==> src/rtl/descrambler_sync_if.sv <==
// Bit-serial bus between a receive front end and the descrambler:
// seed/load control, frame delimiting, data in/out and status.
interface descrambler_sync_if;
  logic [6:0] seed;
  logic       load;
  logic       auto_sync;
  logic       frame_start;
  logic       din;
  logic       din_valid;
  logic       dout;
  logic       dout_valid;
  logic       locked;
  logic       service_err;

  modport master (
    output seed, load, auto_sync, frame_start, din, din_valid,
    input  dout, dout_valid, locked, service_err
  );

  modport slave (
    input  seed, load, auto_sync, frame_start, din, din_valid,
    output dout, dout_valid, locked, service_err
  );
endinterface

==> src/rtl/descrambler_sync.sv <==
// Additive descrambler for x^7 + x^4 + 1 with seed recovery from the
// all-zero SERVICE field, SERVICE checking and optional SERVICE stripping.
module descrambler_sync #(
  parameter int SERVICE_BITS  = 16,
  parameter bit STRIP_SERVICE = 1'b1
) (
  input  logic                clk,
  input  logic                rst,
  descrambler_sync_if.slave   bus
);

  typedef enum logic [1:0] {
    IDLE  = 2'd0,
    SYNC  = 2'd1,
    CHECK = 2'd2,
    RUN   = 2'd3
  } state_e;

  localparam logic [6:0] SYNC_LAST    = 7'd7;
  localparam logic [6:0] SERVICE_LAST = 7'(SERVICE_BITS);

  state_e     state_q, state_d;
  logic [6:0] lfsr_q, lfsr_d;
  logic [6:0] cnt_q, cnt_d;
  logic       dout_q, dout_d;
  logic       dout_valid_q, dout_valid_d;
  logic       locked_q, locked_d;
  logic       err_q, err_d;
  logic       fb;
  logic       plain;

  // Next-state: control events first select the frame context, then the
  // accepted bit is processed in that context.
  always_comb begin
    state_d      = state_q;
    lfsr_d       = lfsr_q;
    cnt_d        = cnt_q;
    locked_d     = locked_q;
    err_d        = err_q;
    dout_d       = 1'b0;
    dout_valid_d = 1'b0;

    if (bus.load) begin
      lfsr_d   = bus.seed;
      state_d  = RUN;
      locked_d = 1'b1;
      err_d    = 1'b0;
    end else if (bus.frame_start) begin
      err_d = 1'b0;
      if (bus.auto_sync) begin
        state_d  = SYNC;
        cnt_d    = 7'd0;
        locked_d = 1'b0;
      end else begin
        state_d  = RUN;
        locked_d = 1'b1;
      end
    end else begin
      state_d = state_q;
    end

    // A same-cycle load or frame_start bit uses the freshly selected LFSR.
    fb    = lfsr_d[6] ^ lfsr_d[3];
    plain = bus.din ^ fb;

    if (bus.din_valid) begin
      case (state_d)
        SYNC: begin
          lfsr_d       = {lfsr_d[5:0], bus.din};
          dout_valid_d = ~STRIP_SERVICE;
          cnt_d        = cnt_d + 7'd1;
          if (cnt_d == SYNC_LAST) begin
            if (SERVICE_BITS == 7) begin
              state_d  = RUN;
              locked_d = 1'b1;
            end else begin
              state_d = CHECK;
            end
          end else begin
            state_d = SYNC;
          end
        end
        CHECK: begin
          lfsr_d       = {lfsr_d[5:0], fb};
          dout_d       = plain & ~STRIP_SERVICE;
          dout_valid_d = ~STRIP_SERVICE;
          err_d        = err_d | plain;
          cnt_d        = cnt_d + 7'd1;
          if (cnt_d == SERVICE_LAST) begin
            state_d  = RUN;
            locked_d = ~err_d;
          end else begin
            state_d = CHECK;
          end
        end
        RUN: begin
          lfsr_d       = {lfsr_d[5:0], fb};
          dout_d       = plain;
          dout_valid_d = 1'b1;
        end
        default: begin
          dout_valid_d = 1'b0;
        end
      endcase
    end else begin
      dout_valid_d = 1'b0;
    end
  end

  // State and registered outputs; reset drops any in-flight output bit.
  always_ff @(posedge clk) begin
    if (rst) begin
      state_q      <= IDLE;
      lfsr_q       <= 7'h7F;
      cnt_q        <= 7'd0;
      dout_q       <= 1'b0;
      dout_valid_q <= 1'b0;
      locked_q     <= 1'b0;
      err_q        <= 1'b0;
    end else begin
      state_q      <= state_d;
      lfsr_q       <= lfsr_d;
      cnt_q        <= cnt_d;
      dout_q       <= dout_d;
      dout_valid_q <= dout_valid_d;
      locked_q     <= locked_d;
      err_q        <= err_d;
    end
  end

  assign bus.dout        = dout_q;
  assign bus.dout_valid  = dout_valid_q;
  assign bus.locked      = locked_q;
  assign bus.service_err = err_q;

endmodule
==> src/flat_wrapper.sv <==
// flat-port wrapper written by rule: the top's interface ports become plain ports
module descrambler_sync_flat 
#(
  parameter int SERVICE_BITS  = 16,
  parameter bit STRIP_SERVICE = 1'b1
)
  (clk, rst, bus_seed, bus_load, bus_auto_sync, bus_frame_start, bus_din, bus_din_valid, bus_dout, bus_dout_valid, bus_locked, bus_service_err);
  descrambler_sync_if bus_i ();
  input  logic clk;
  input  logic rst;
  input wire logic [$bits(bus_i.seed)-1:0] bus_seed;
  input wire logic [$bits(bus_i.load)-1:0] bus_load;
  input wire logic [$bits(bus_i.auto_sync)-1:0] bus_auto_sync;
  input wire logic [$bits(bus_i.frame_start)-1:0] bus_frame_start;
  input wire logic [$bits(bus_i.din)-1:0] bus_din;
  input wire logic [$bits(bus_i.din_valid)-1:0] bus_din_valid;
  output wire logic [$bits(bus_i.dout)-1:0] bus_dout;
  output wire logic [$bits(bus_i.dout_valid)-1:0] bus_dout_valid;
  output wire logic [$bits(bus_i.locked)-1:0] bus_locked;
  output wire logic [$bits(bus_i.service_err)-1:0] bus_service_err;
  assign bus_i.seed = bus_seed;
  assign bus_i.load = bus_load;
  assign bus_i.auto_sync = bus_auto_sync;
  assign bus_i.frame_start = bus_frame_start;
  assign bus_i.din = bus_din;
  assign bus_i.din_valid = bus_din_valid;
  assign bus_dout = bus_i.dout;
  assign bus_dout_valid = bus_i.dout_valid;
  assign bus_locked = bus_i.locked;
  assign bus_service_err = bus_i.service_err;
  descrambler_sync #(.SERVICE_BITS(SERVICE_BITS), .STRIP_SERVICE(STRIP_SERVICE)) u_core (.clk(clk), .rst(rst), .bus(bus_i));
endmodule
==> config.mk <==
export PLATFORM = asap7
export DESIGN_NAME = descrambler_sync_flat
export DESIGN_NICKNAME = d
export VERILOG_FILES = /design/src/rtl/descrambler_sync_if.sv /design/src/rtl/descrambler_sync.sv /design/src/flat_wrapper.sv
export SDC_FILE = /design/constraint.sdc
export NUM_CORES = 1
export LEC_CHECK = 0
export ABC_AREA = 1
export BUFFER_PORTS_ARGS = -buffer_cell BUFx2_ASAP7_75t_R
export CAP_MARGIN = 20
export CELL_PAD_IN_SITES_DETAIL_PLACEMENT = 0
export CELL_PAD_IN_SITES_GLOBAL_PLACEMENT = 1
export CORE_ASPECT_RATIO = 0.8
export CORE_UTILIZATION = 48
export CORNER = WC
export DETAILED_ROUTE_END_ITERATION = 6
export PLACE_DENSITY = 0.89
export SLEW_MARGIN = 20
export SYNTH_ARGS = -nofsm -noshare
export SYNTH_HDL_FRONTEND = slang
export SYNTH_SLANG_ARGS = --single-unit
==> constraint.sdc <==
# times in ps, capacitances in fF
create_clock -name clk -period 555 [get_ports clk]
set_clock_uncertainty 10 [all_clocks]
set_input_delay 55.5 -clock clk [delete_from_list [all_inputs] [get_ports clk]]
set_output_delay 55.5 -clock clk [all_outputs]
set_load 3 [all_outputs]
After elaboration in Yosys (flattened, before gate mapping)
Index checks and enable logic that the tools add are counted.
{"block": "word_totals", "reg_bits": 20, "output_inout_bits": 4}
{"block": "op_classes", "n_addsub": 1, "n_eq_ne": 5, "n_mux": 26, "n_bitwise": 6, "reduce_logical": 4}
{"op": "7-bit two-way mux", "n": 7}
{"op": "7-bit one-hot mux with 2 select lines", "n": 1}
{"op": "1-bit two-way mux", "n": 12}
{"op": "2-bit two-way mux", "n": 5}
{"op": "7-bit by 1-bit adder with 7-bit output (second input constant)", "n": 1}
{"op": "7-bit by 3-bit equality test with 1-bit output (second input constant)", "n": 1}
{"op": "7-bit by 5-bit equality test with 1-bit output (second input constant)", "n": 1}
{"op": "2-bit OR reduction", "n": 3}
{"op": "2-bit equality test (second input constant)", "n": 2}
{"op": "2-bit one-hot mux with 2 select lines", "n": 1}
{"op": "1-bit inverter", "n": 3}
{"op": "3-bit OR reduction", "n": 1}
{"op": "2-bit by 1-bit equality test with 1-bit output (second input constant)", "n": 1}
{"op": "1-bit bitwise XOR", "n": 2}
{"op": "1-bit bitwise OR", "n": 1}

Longest topological paths before layout
Gate-level depths: netlist of the first run.
{"block": "depth", "word_depth": 8, "mapped_depth": 10, "mapped_depth_nobuf": 9}

Least setup slack after synthesis of the first run
Ideal clock, no wire load.
{"block": "synth_path", "path_kind": "flip-flop to flip-flop", "start": "register u_core.cnt_q[0]", "end": "register u_core.state_q[0]", "arrival_ps": 356.9, "required_ps": 515.0, "slack_ps": 158.1, "stages_incl_launch_ff": 9, "n_path_buf": 0, "synth_period_minus_slack_ps": 396.9, "path_cell_list": "DFFHQNx1 INVx1 NAND3x1 NOR3x2 XOR2x2 NOR2x1 NAND2x1 AOI21x1 OAI21x1"}
{"block": "synth_via", "elab_chain_len": 8, "word_cells_on_any_way": 10, "classes_between": "add/sub: 1; eq/ne: 2; mux: 7"}
{"item": "start: declaration", "line_no": "descrambler_sync.sv:24", "rtl": "logic [6:0] cnt_q, cnt_d;"}
{"item": "start signal: assignment", "line_no": "descrambler_sync.sv:123", "rtl": "cnt_q <= cnt_d;"}
{"item": "7-bit two-way mux", "line_no": "descrambler_sync.sv:50", "rtl": "if (bus.auto_sync) begin"}
{"item": "7-bit two-way mux", "line_no": "descrambler_sync.sv:48", "rtl": "end else if (bus.frame_start) begin"}
{"item": "7-bit two-way mux (*)", "line_no": "descrambler_sync.sv:43", "rtl": "if (bus.load) begin"}
{"item": "7-bit by 1-bit adder with 7-bit output (*)", "line_no": "descrambler_sync.sv:71, descrambler_sync.sv:88"}
{"item": "7-bit by 5-bit equality test with 1-bit output / 7-bit by 3-bit equality test with 1-bit output (equally long branches)", "line_no": "descrambler_sync.sv:89, descrambler_sync.sv:72"}
{"item": "1-bit two-way mux / 2-bit two-way mux (equally long branches)", "line_no": "descrambler_sync.sv:89, descrambler_sync.sv:72"}
{"item": "2-bit one-hot mux with 2 select lines (*)", "line_no": "descrambler_sync.sv:67", "rtl": "case (state_d)"}
{"item": "2-bit two-way mux (*)", "line_no": "descrambler_sync.sv:66", "rtl": "if (bus.din_valid) begin"}
{"item": "end signal: assignment", "line_no": "descrambler_sync.sv:121", "rtl": "state_q <= state_d;"}
{"item": "end: declaration", "line_no": "descrambler_sync.sv:22", "rtl": "state_e state_q, state_d;"}
Mark *: on every way between the ends. The rest lies on a longest branch, timed or not.
A chain may end at the register's enable or synchronous reset.

Worst setup path in the final report of the first run
Ends and elaborated chain as after synthesis.

==> metrics.csv, run 1 <==
metric;value;unit
outcome;completed;
drt_wl_total;296;um
synth_top_cells_by_area;DFFHQNx1 32%, NOR2x1 11%, AO21x1 10%;
path_clk_slew;53;ps
max_freq;2360;MHz
hold_depth;2;
path_class;flop to flop;
syn_inst;152;
synth_nets;166;
h-tree-depth;1;
diodes;0;
synth_cell_types;25;
dp_hpwl;240;um
timing.final.crit_share;76.4;%
worstSetupEndpointType;flop;
portBuffers;17;
critPathArrivalTime;466;ps
synth_xor_area_share;4.45;%
grt_pass1_vias;1143;
die_area;67.1;um2
synth_comb_area_leader;simple AND/OR/NAND/NOR gates;
rows;20;
drc_errors;0;
ctsResizeCount;0;
min-delay-path-class;input pin to flop;
synth_seq_cells;20;
power;71.5;uW
rsz0062_at_grt;no;
drive_above_1_share;28.8;%
clk_latency;69;ps
cts_inserted_buffers;3;
wl_m3;139;um
num_vias;1220;
cts_tree;built;
gp_congestion;0.459;
hold_viol_final;0;
finalSetupTns;0;ps
tightestPinTransition;92.5;ps
finalCriticalPeriod;424;ps
cp_cell_sequence;INVx1, NAND3x1, NOR3x2, XOR2x2, NOR2x1, NAND2x1, AOI21x1, OAI21x1;
syn_to_final_growth;13.1;%
die_w;8.91;um
yosysSeqAreaShare;31.8;%
r2r_cells;8;
reg2reg_slack;131;ps
synth-simple-area-share;28.3;%
crit_slowest_cell;DFFHQNx1;
core_area;37.0;um2
m2_length;128;um
drtAntennaViolNets;0;
grt_max_degree;15;
mostFrequentLayoutCells;24 x INVx1, 24 x NOR2x1, 22 x AO21x1, 21 x BUFx2, 20 x DFFHQNx1;
critical_path.max_stage_delay;104;ps
firstDrtPassIters;2;
grt-ovfl-total;0;
path_max_fanout;7;
synth_top_cell_area_share;31.8;%
yosys.area.top_type;DFFHQNx1;
routed-wl-m4;18;um
power.leakage;223;nW
final_nets;186;
setup_viol;0;
power_density;3440;mW/mm2
maxCapViolations;0;
synth_area_per_cell;0.121;um2
slew_viol_final;0;
ir_drop;1.12;mV
first_iter_violations;16;
worstSetupStartpointType;flop;
synth_fa_ha_area_share;0;%
ctsHoldBuffers;0;
fp.dieH;7.53;um
synth_compound_area_share;27.9;%
ios;18;
grt_pass1_wl;501;um
ys_warn_count;1;
cp_num_cells;8;
avgRoutedWirePerCell;1.41;um
avgViaCountPerCell;5.81;
cts_sinks;20;
cts_setup_buffers;0;
relSlewSlack;71.1;%
initial_utilization;49.6;%
path_buf_inv;1;
synth_area;18.4;um2
clock_path_buffers;2;
worst_path_dominant_cell_family;simple AND/OR/NAND/NOR gates;
track_usage;5.75;%
cts-root-buf;BUFx2;
worstPathRequired;597;ps
## area by class of cell
type                    instances  area (um2)
clock buffers                   3       0.219
inverters                      25        1.11
fillers                       200        16.3
repair buffers                 18        1.31
multi-input cells             104        11.1
flip-flops and latches         20        5.83
well taps                      40        1.17
## report_power, final
group / internal [mW] / switching [mW]
logic: 0.00863 / 0.0103
registers: 0.0366 / 0.00142
clock network: 0.00439 / 0.00996
total: 0.0496 / 0.0216
## cells in the mapped netlist
cell,instances
AO21x1,22
NAND2x1,7
NAND2x2,4
AOI211x1,1
XNOR2x2,2
DFFHQNx1,20
BUFx6f,1
AND2x2,3
XOR2x2,2
AOI21x1,5
XNOR2x1,1
INVx2,1
NOR3x2,1
AND4x2,1
OA21x2,11
INVx1,24
NAND3x1,3
OR2x4,1
AO221x1,1
BUFx2,2
NOR3x1,1
NOR2x2,2
OAI21x1,10
AND3x1,2
NOR2x1,24
## stage by stage
stage / setup WS (ps) / util [%] / cells / cell area [um2] / hold slack (ps)
finish: 131 / 56.1 / 210 / 20.8 / 14.9
global route: 116 / 56.1 / 210 / 20.8 / 14.4
detailed placement: 93.6 / 55.5 / 207 / 20.5 / 89.2
CTS: 131 / 56.1 / 210 / 20.8 / 15.0
global placement: 103 / 55.5 / 207 / 20.5 / 85.1
floorplan: 158 / - / 152 / 18.4 / 67.1
## cells by family (layout without fill, tap and decap cells)
logic type             Yosys count  after routing
AO/OA/AOI/OAI                   50             50
XOR/XNOR                         5              5
buffers and inverters           28             46
flip-flops                      20             20
AND/OR/NAND/NOR                 49             49
## path summary, 6_finish.rpt
kind,start,end
worst max-delay path,u_core.cnt_q[0]$_SDFF_PP0_,u_core.state_q[0]$_SDFF_PP0_
worst min-delay path,bus_din,u_core.lfsr_q[0]$_SDFF_PP1_
worst max register to register,u_core.cnt_q[0]$_SDFF_PP0_,u_core.state_q[0]$_SDFF_PP0_
worst min register to register,u_core.cnt_q[1]$_SDFF_PP0_,u_core.cnt_q[1]$_SDFF_PP0_
## routing by layer
metal  track usage (%)  part of all wire [%]  vias up
M7                   0                     0        -
M6                   0                     0        0
M5                1.34                   3.4        0
M4                1.93                   6.1       12
M3                10.8                    47       42
M2                14.1                    43      643
M1                   -                     -      523
## sequential cells by signal (all words and copies together), names as in the netlist
register and cells:
u_core.bus.dout_valid 1, u_core.lfsr_q 7, u_core.bus.dout 1, u_core.bus.service_err 1, u_core.state_q 2, u_core.cnt_q 7
u_core.bus.locked 1
(Power assumes the default switching activity.)
==> run 2, diff against run 1 <==
- ABC_AREA: 1 -> 0
- CORE_UTILIZATION: 48 -> 40
- PLACE_DENSITY: 0.89 -> 0.81
- clock period: 555 -> 370 ps (I/O delays scaled with it)
==> run 2 against run 1 <==
Register-to-register slack lost 130 ps; clock-buffer cell count unchanged; combinational power increased by 36%; largest cell class unchanged; critical path type unchanged; total power increased by 41%; non-clock buffer count increased by 27; global-route usage decreased by 0.11 points; largest power group unchanged; synthesized area fell by 10%; die area is 5.6% higher; utilization is 2.4 points lower.
==> metrics.csv, run 2 <==
metric;value;unit;change
timing.final.crit_share;99.5;%;+23 points
portBuffers;17;;unchanged
synth_top_cells_by_area;DFFHQNx1 35%, AO21x1 10%, OR2x2 7.4%;;
path_buf_inv;1;;unchanged
grt_pass1_vias;1263;;+10%
yosys.area.top_type;DFFHQNx1;;
ios;18;;unchanged
cp_cell_sequence;INVx1, OA21x2, OR3x1, AO21x2, OR4x1, OAI21x1;;
slew_viol_final;0;;unchanged
first_iter_violations;16;;unchanged
grt_pass1_wl;518;um;+3.4%
yosysSeqAreaShare;35.5;%;+3.7 points
synth_area;16.4;um2;-10%
ir_drop;1.53;mV;+36%
drtAntennaViolNets;0;;unchanged
post-place-ws;-16.1;ps;-110 ps
initial_utilization;42.7;%;-6.8 points
synth_cell_types;27;;+8.0%
num_vias;1323;;+8.4%
ys_warn_count;1;;unchanged
drc_errors;0;;unchanged
power;101;uW;+41%
crit_slowest_cell;DFFHQNx1;;
power_switching;27.0;uW;+25%
synth_most_common_cell;DFFHQNx1;;
drt_wl_total;304;um;+2.7%
clock_path_buffers;2;;unchanged
diodes;0;;unchanged
mostFrequentLayoutCells;47 x BUFx2, 20 x DFFHQNx1, 19 x AO21x1, 16 x INVx1, 14 x OR2x2;;
path_clk_slew;48;ps;-5 ps
hold_depth;2;;unchanged
synth_area_per_cell;0.121;um2;+0.14%
ys.flop_type;DFFHQNx1;;
finalCriticalPeriod;368;ps;-55.8 ps
final_cells;219;;+4.3%
outcome;completed;;
cts_tree;built;;
syn_inst;136;;-11%
comb_power_share;25.7;%;-0.9 points
critical_path.max_stage_delay;90;ps;-14 ps
placed_cells;212;;+2.4%
min-delay-start;rst;;
worstPathRequired;407;ps;-191 ps
power_density;4870;mW/mm2;+41%
synth_nets;150;;-9.6%
power.leakage;245;nW;+9.4%
cts_sinks;20;;unchanged
cts_inserted_buffers;3;;unchanged
worstSetupStartpointType;flop;;
min-delay-path-class;input pin to flop;;
ctsResizeCount;0;;unchanged
tightestPinTransition;101;ps;+8.51 ps
r2r_cells;6;;-2
finalSetupTns;0;ps;unchanged
m2_length;135;um;+5.5%
swShare;26.8;%;-3.5 points
place_area;20.1;um2;-1.9%
worstReg2RegStart;u_core.state_q[1]$_SDFF_PP0_;;
avgViaCountPerCell;6.04;;+4.0%
seqPwrFrac;53.9;%;+0.6 points
layout_setup_ws;1.93;ps;-129 ps
grt_max_degree;16;;+1
final_nets;195;;+4.8%
maxCapViolations;0;;unchanged
track_usage;5.64;%;-0.11 points
reg2reg_slack;2;ps;-129 ps
avgRoutedWirePerCell;1.39;um;-1.5%
worst_r2r_endpoint;u_core.cnt_q[6]$_SDFF_PP0_;;
core_area;38.5;um2;+3.9%
die_area;70.9;um2;+5.6%
die_w;9.17;um;+2.9%
clk_latency;67;ps;-2 ps
synth_common_cells;20 x DFFHQNx1, 19 x AO21x1, 16 x INVx1;;
firstDrtPassIters;2;;unchanged
dp_hpwl;239;um;-0.42%
cts-root-buf;BUFx2;;
path_class;flop to flop;;
rows;20;;unchanged
p_int;73.4;uW;+48%
worst_path_dominant_cell_family;simple AND/OR/NAND/NOR gates;;
synth_top_cell_area_share;35.5;%;+3.7 points
routed-wl-m4;27;um;+50%
drive_above_1_share;44.1;%;+15 points
path_max_fanout;6;;-1
relSlewSlack;68.4;%;-2.7 points
fp.dieH;7.73;um;+2.7%
fin_area;20.7;um2;-0.42%
ys_async_sr_fraction;0;%;unchanged
syn_to_final_growth;25.7;%;
synth_seq_cells;20;;unchanged
hold_viol_final;0;;unchanged
setup_viol;0;;unchanged
critPathArrivalTime;405;ps;-61 ps
rsz0062_at_grt;yes;;
layout_commonest_cell;BUFx2;;
gp_congestion;0.483;;+5.2%
min_to;u_core.cnt_q[5]$_SDFF_PP0_;;
max_freq;2720;MHz;+15%
p_clk_share;20.4;%;+0.3 points
h-tree-depth;1;;unchanged
wl_m3;133;um;-4.3%
grt-ovfl-total;0;;unchanged
worstSetupEndpointType;flop;;
largest_registers;u_core.cnt_q x7, u_core.lfsr_q x7, u_core.state_q x2;;
run 2: kinds of logic (layout without fill, tap and decap cells):
group	after synthesis	count (layout)	synth area share, %
flip-flops	20	20	35.5
AO/OA/AOI/OAI	37	38	23.0
buffers and inverters	22	64	7.62
XOR/XNOR	3	3	2.93
AND/OR/NAND/NOR	54	54	30.9
run 2: repair_timing:
action	in CTS	in global routing
pin swaps	2	3
hold endpoints to repair	2	0
hold buffers	1	0
setup buffers	1	1
cloned	1	0
setup endpoints to repair	2	3
run 2: worst max-delay path by stage:
stage | from | end | slack (ps) | depth (start not counted)
after detailed placement | bus_load | u_core.cnt_q[6]$_SDFF_PP0_ | -16 | 6
final | u_core.state_q[1]$_SDFF_PP0_ | u_core.cnt_q[6]$_SDFF_PP0_ | 2 | 6
after CTS | u_core.state_q[1]$_SDFF_PP0_ | u_core.cnt_q[6]$_SDFF_PP0_ | 4 | 6
after global placement | bus_load | u_core.cnt_q[0]$_SDFF_PP0_ | -11 | 6
after floorplan | u_core.state_q[1]$_SDFF_PP0_ | u_core.cnt_q[6]$_SDFF_PP0_ | -24 | 7
after global routing | u_core.state_q[1]$_SDFF_PP0_ | u_core.cnt_q[6]$_SDFF_PP0_ | -4 | 6
run 2: final cells by class:
cell class,count,area (um2)
flip-flops and latches,20,5.83
fillers,201,17.8
well taps,40,1.17
inverters,16,0.700
clock buffers,3,0.219
multi-input cells,95,9.46
repair buffers,45,3.30
run 2: power groups by stage:
stage | Clock [mW] | Combinational, mW | Sequential [mW]
2_1_floorplan | 0 | 0.0186 | 0.0565
3_3_place_gp | 0 | 0.0253 | 0.0563
3_5_place_dp | 0 | 0.0254 | 0.0563
4_1_cts | 0.0216 | 0.0259 | 0.0542
5_1_grt | 0.0224 | 0.0271 | 0.0543
6_report | 0.0205 | 0.0259 | 0.0542
run 2: layer usage:
| layer | share of wire, % | track usage (%) | vias up |
|---|---|---|---|
| M1 | - | - | 548 |
| M2 | 44 | 13.3 | 706 |
| M3 | 44 | 10.4 | 61 |
| M4 | 8.9 | 2.49 | 8 |
| M5 | 2.3 | 1.31 | 0 |
| M6 | 0 | 0 | 0 |
| M7 | 0 | 0 | - |
run 2: through the flow:
| step | utilization, % | hold slack, ps |
|---|---|---|
| after floorplan | - | 32.7 |
| after global placement | 52.3 | 73.1 |
| after detailed placement | 52.3 | 73.3 |
| after CTS | 53.5 | 2.81 |
| after global routing | 53.7 | 4.77 |
| final | 53.7 | 5.84 |
==> run 3, diff against run 2 <==
- BUFFER_PORTS_ARGS: -buffer_cell BUFx2_ASAP7_75t_R -> -buffer_cell BUFx3_ASAP7_75t_R
- CORE_UTILIZATION: 40 -> 47
- GPL_ROUTABILITY_DRIVEN: not set -> 0
- PLACE_DENSITY: 0.81 -> 0.88
- clock period: 370 -> 465 ps (I/O delays scaled with it)
==> run 3 against run 2 <==
Utilization is 3.0 points higher; hold slack improved by 16 ps; register-to-register slack better by 29 ps; wire length shrank 9.2%; worst setup slack better by 29 ps; critical endpoint is now u_core.cnt_q[0]$_SDFF_PP0_; largest cell class unchanged.
==> metrics.csv, run 3 (synthesis gave the netlist of run 2 again) <==
metric;value;unit;change
setup_viol;0;;unchanged
crit_slowest_cell;DFFHQNx1;;
die_w;8.61;um;-6.1%
critPathLaunch;u_core.state_q[1]$_SDFF_PP0_;;
max_freq;2300;MHz;-15%
firstDrtPassIters;2;;unchanged
avgRoutedWirePerCell;1.44;um;+3.6%
fp.dieH;7.29;um;-5.7%
worstReg2RegStart;u_core.state_q[1]$_SDFF_PP0_;;
finalCriticalPeriod;434;ps;+65.9 ps
path_class;flop to flop;;
ir_drop;0.910;mV;-41%
rsz0062_at_grt;no;;
dp_hpwl;215;um;-9.9%
power.leakage;221;nW;-9.6%
wl_m3;118;um;-11%
clock_path_buffers;2;;unchanged
r2r_cells;6;;unchanged
finalSetupTns;0;ps;unchanged
cp_cell_sequence;INVx1, OA21x2, OR3x1, AO21x1, XOR2x2, AND2x2;;
worstPathRequired;504;ps;+98 ps
syn_to_final_growth;15.6;%;
ios;18;;unchanged
min-delay-path-class;input pin to flop;;
m2_length;125;um;-7.4%
path_max_fanout;13;;+7
placed_cells;187;;-12%
clk_latency;68;ps;about the same
portBuffers;17;;unchanged
worstSetupStartpointType;flop;;
track_usage;5.86;%;+0.22 points
outcome;completed;;
largest_registers;u_core.cnt_q x7, u_core.lfsr_q x7, u_core.state_q x2;;
num_vias;1187;;-10%
hold_viol_final;0;;unchanged
grt_max_degree;16;;unchanged
routed-wl-m4;27;um;unchanged
worstSetupEndpointType;flop;;
drtAntennaViolNets;0;;unchanged
grt-ovfl-total;0;;unchanged
die_area;62.8;um2;-11%
mostFrequentLayoutCells;20 x DFFHQNx1, 19 x AO21x1, 18 x BUFx3, 16 x INVx1, 14 x OR2x2;;
cts_tree;built;;
rows;19;;-5.0%
maxCapViolations;0;;unchanged
reg2reg_slack;31;ps;+29 ps
layout_commonest_cell;DFFHQNx1;;
tightestPinTransition;171;ps;+69.9 ps
postLayoutCoreUtil;56.7;%;+3.0 points
cts-root-buf;BUFx2;;
slew_viol_final;0;;unchanged
drt_wl_total;276;um;-9.2%
timing.final.crit_share;93.3;%;-6.1 points
ctsResizeCount;0;;unchanged
initial_utilization;49.1;%;+6.3 points
h-tree-depth;1;;unchanged
ctsHoldBuffers;2;;+1
final_cells;192;;-12%
power;79.0;uW;-21%
critical_path.max_stage_delay;99;ps;+9 ps
diodes;0;;unchanged
worst_path_dominant_cell_family;compound AO/OA/AOI/OAI gates;;
relSlewSlack;46.6;%;-22 points
core_area;33.5;um2;-13%
path_clk_slew;51;ps;+2 ps
critPathArrivalTime;473;ps;+69 ps
cp_num_cells;6;;unchanged
first_iter_violations;16;;unchanged
grt_pass1_wl;467;um;-9.8%
drc_errors;0;;unchanged
cts_inserted_buffers;3;;unchanged
final_nets;170;;-13%
drive_above_1_share;35.1;%;-9.1 points
power_density;4160;mW/mm2;-15%
grt_pass1_vias;1126;;-11%
crit_path_end;u_core.cnt_q[0]$_SDFF_PP0_;;
path_buf_inv;1;;unchanged
cts_sinks;20;;unchanged
avgViaCountPerCell;6.18;;+2.3%
cts_setup_buffers;0;;-1
worst_r2r_endpoint;u_core.cnt_q[0]$_SDFF_PP0_;;
==> run 3: cell count changes in the layout (fill, tap and decap cells not counted) <==
cell    change
BUFx2      -41
BUFx3      +17
AO21x2      -1
==> run 3: where the power goes <==
| group | switching [mW] | total, mW | internal (mW) | leakage, nW |
|---|---|---|---|---|
| logic | 0.00859 | 0.0188 | 0.0101 | 160 |
| clock network | 0.0115 | 0.0168 | 0.00524 | 2.83 |
| registers | 0.00113 | 0.0434 | 0.0422 | 58.0 |
| total | 0.0212 | 0.0790 | 0.0575 | 221 |
==> run 3: worst min-delay path by stage <==
stage,from,endpoint,slack (ps),cells past startpoint
after CTS,bus_din_valid,u_core.bus.dout_valid$_SDFF_PP0_,19,3
final,bus_din_valid,u_core.bus.dout_valid$_SDFF_PP0_,22,3
after global placement,bus_din_valid,u_core.bus.dout_valid$_SDFF_PP0_,77,2
after floorplan,bus_din_valid,u_core.bus.dout_valid$_SDFF_PP0_,42,1
after global routing,bus_din_valid,u_core.bus.dout_valid$_SDFF_PP0_,19,3
after detailed placement,bus_din_valid,u_core.bus.dout_valid$_SDFF_PP0_,77,2
==> run 3: final cells by class <==
type | count | area [um2]
multi-input cells | 94 | 9.36
fillers | 191 | 14.5
clock buffers | 3 | 0.219
flip-flops and latches | 20 | 5.83
well taps | 38 | 1.11
inverters | 16 | 0.700
repair buffers | 21 | 1.79
==> run 3: metrics by stage <==
step | hold WS [ps] | setup slack [ps] | cell area (um2)
2_1_floorplan | 42.2 | 50.9 | 16.4
3_5_place_dp | 76.5 | 39.2 | 18.6
5_1_grt | 18.8 | 21.5 | 19.0
3_3_place_gp | 77.0 | 42.7 | 18.6
6_report | 22.1 | 31.0 | 19.0
4_1_cts | 19.2 | 31.6 | 19.0
==> run 3: layer usage <==
metal | GRT usage [%] | share of wire [%] | vias to the layer above
M2 | 14.4 | 45 | 625
M3 | 10.3 | 43 | 56
M6 | 0 | 0 | 0
M5 | 1.10 | 1.4 | 0
M1 | - | - | 496
M4 | 2.77 | 9.8 | 10
M7 | 0 | 0 | -
==> run 3: worst reg2reg max path: cells and delay by family (launching register included) <==
kind            cells  stage delay [ps]
compound gates      2              130
flops               1               99
simple gates        2               75
xor+xnor            1               71
buf+inv             1               30
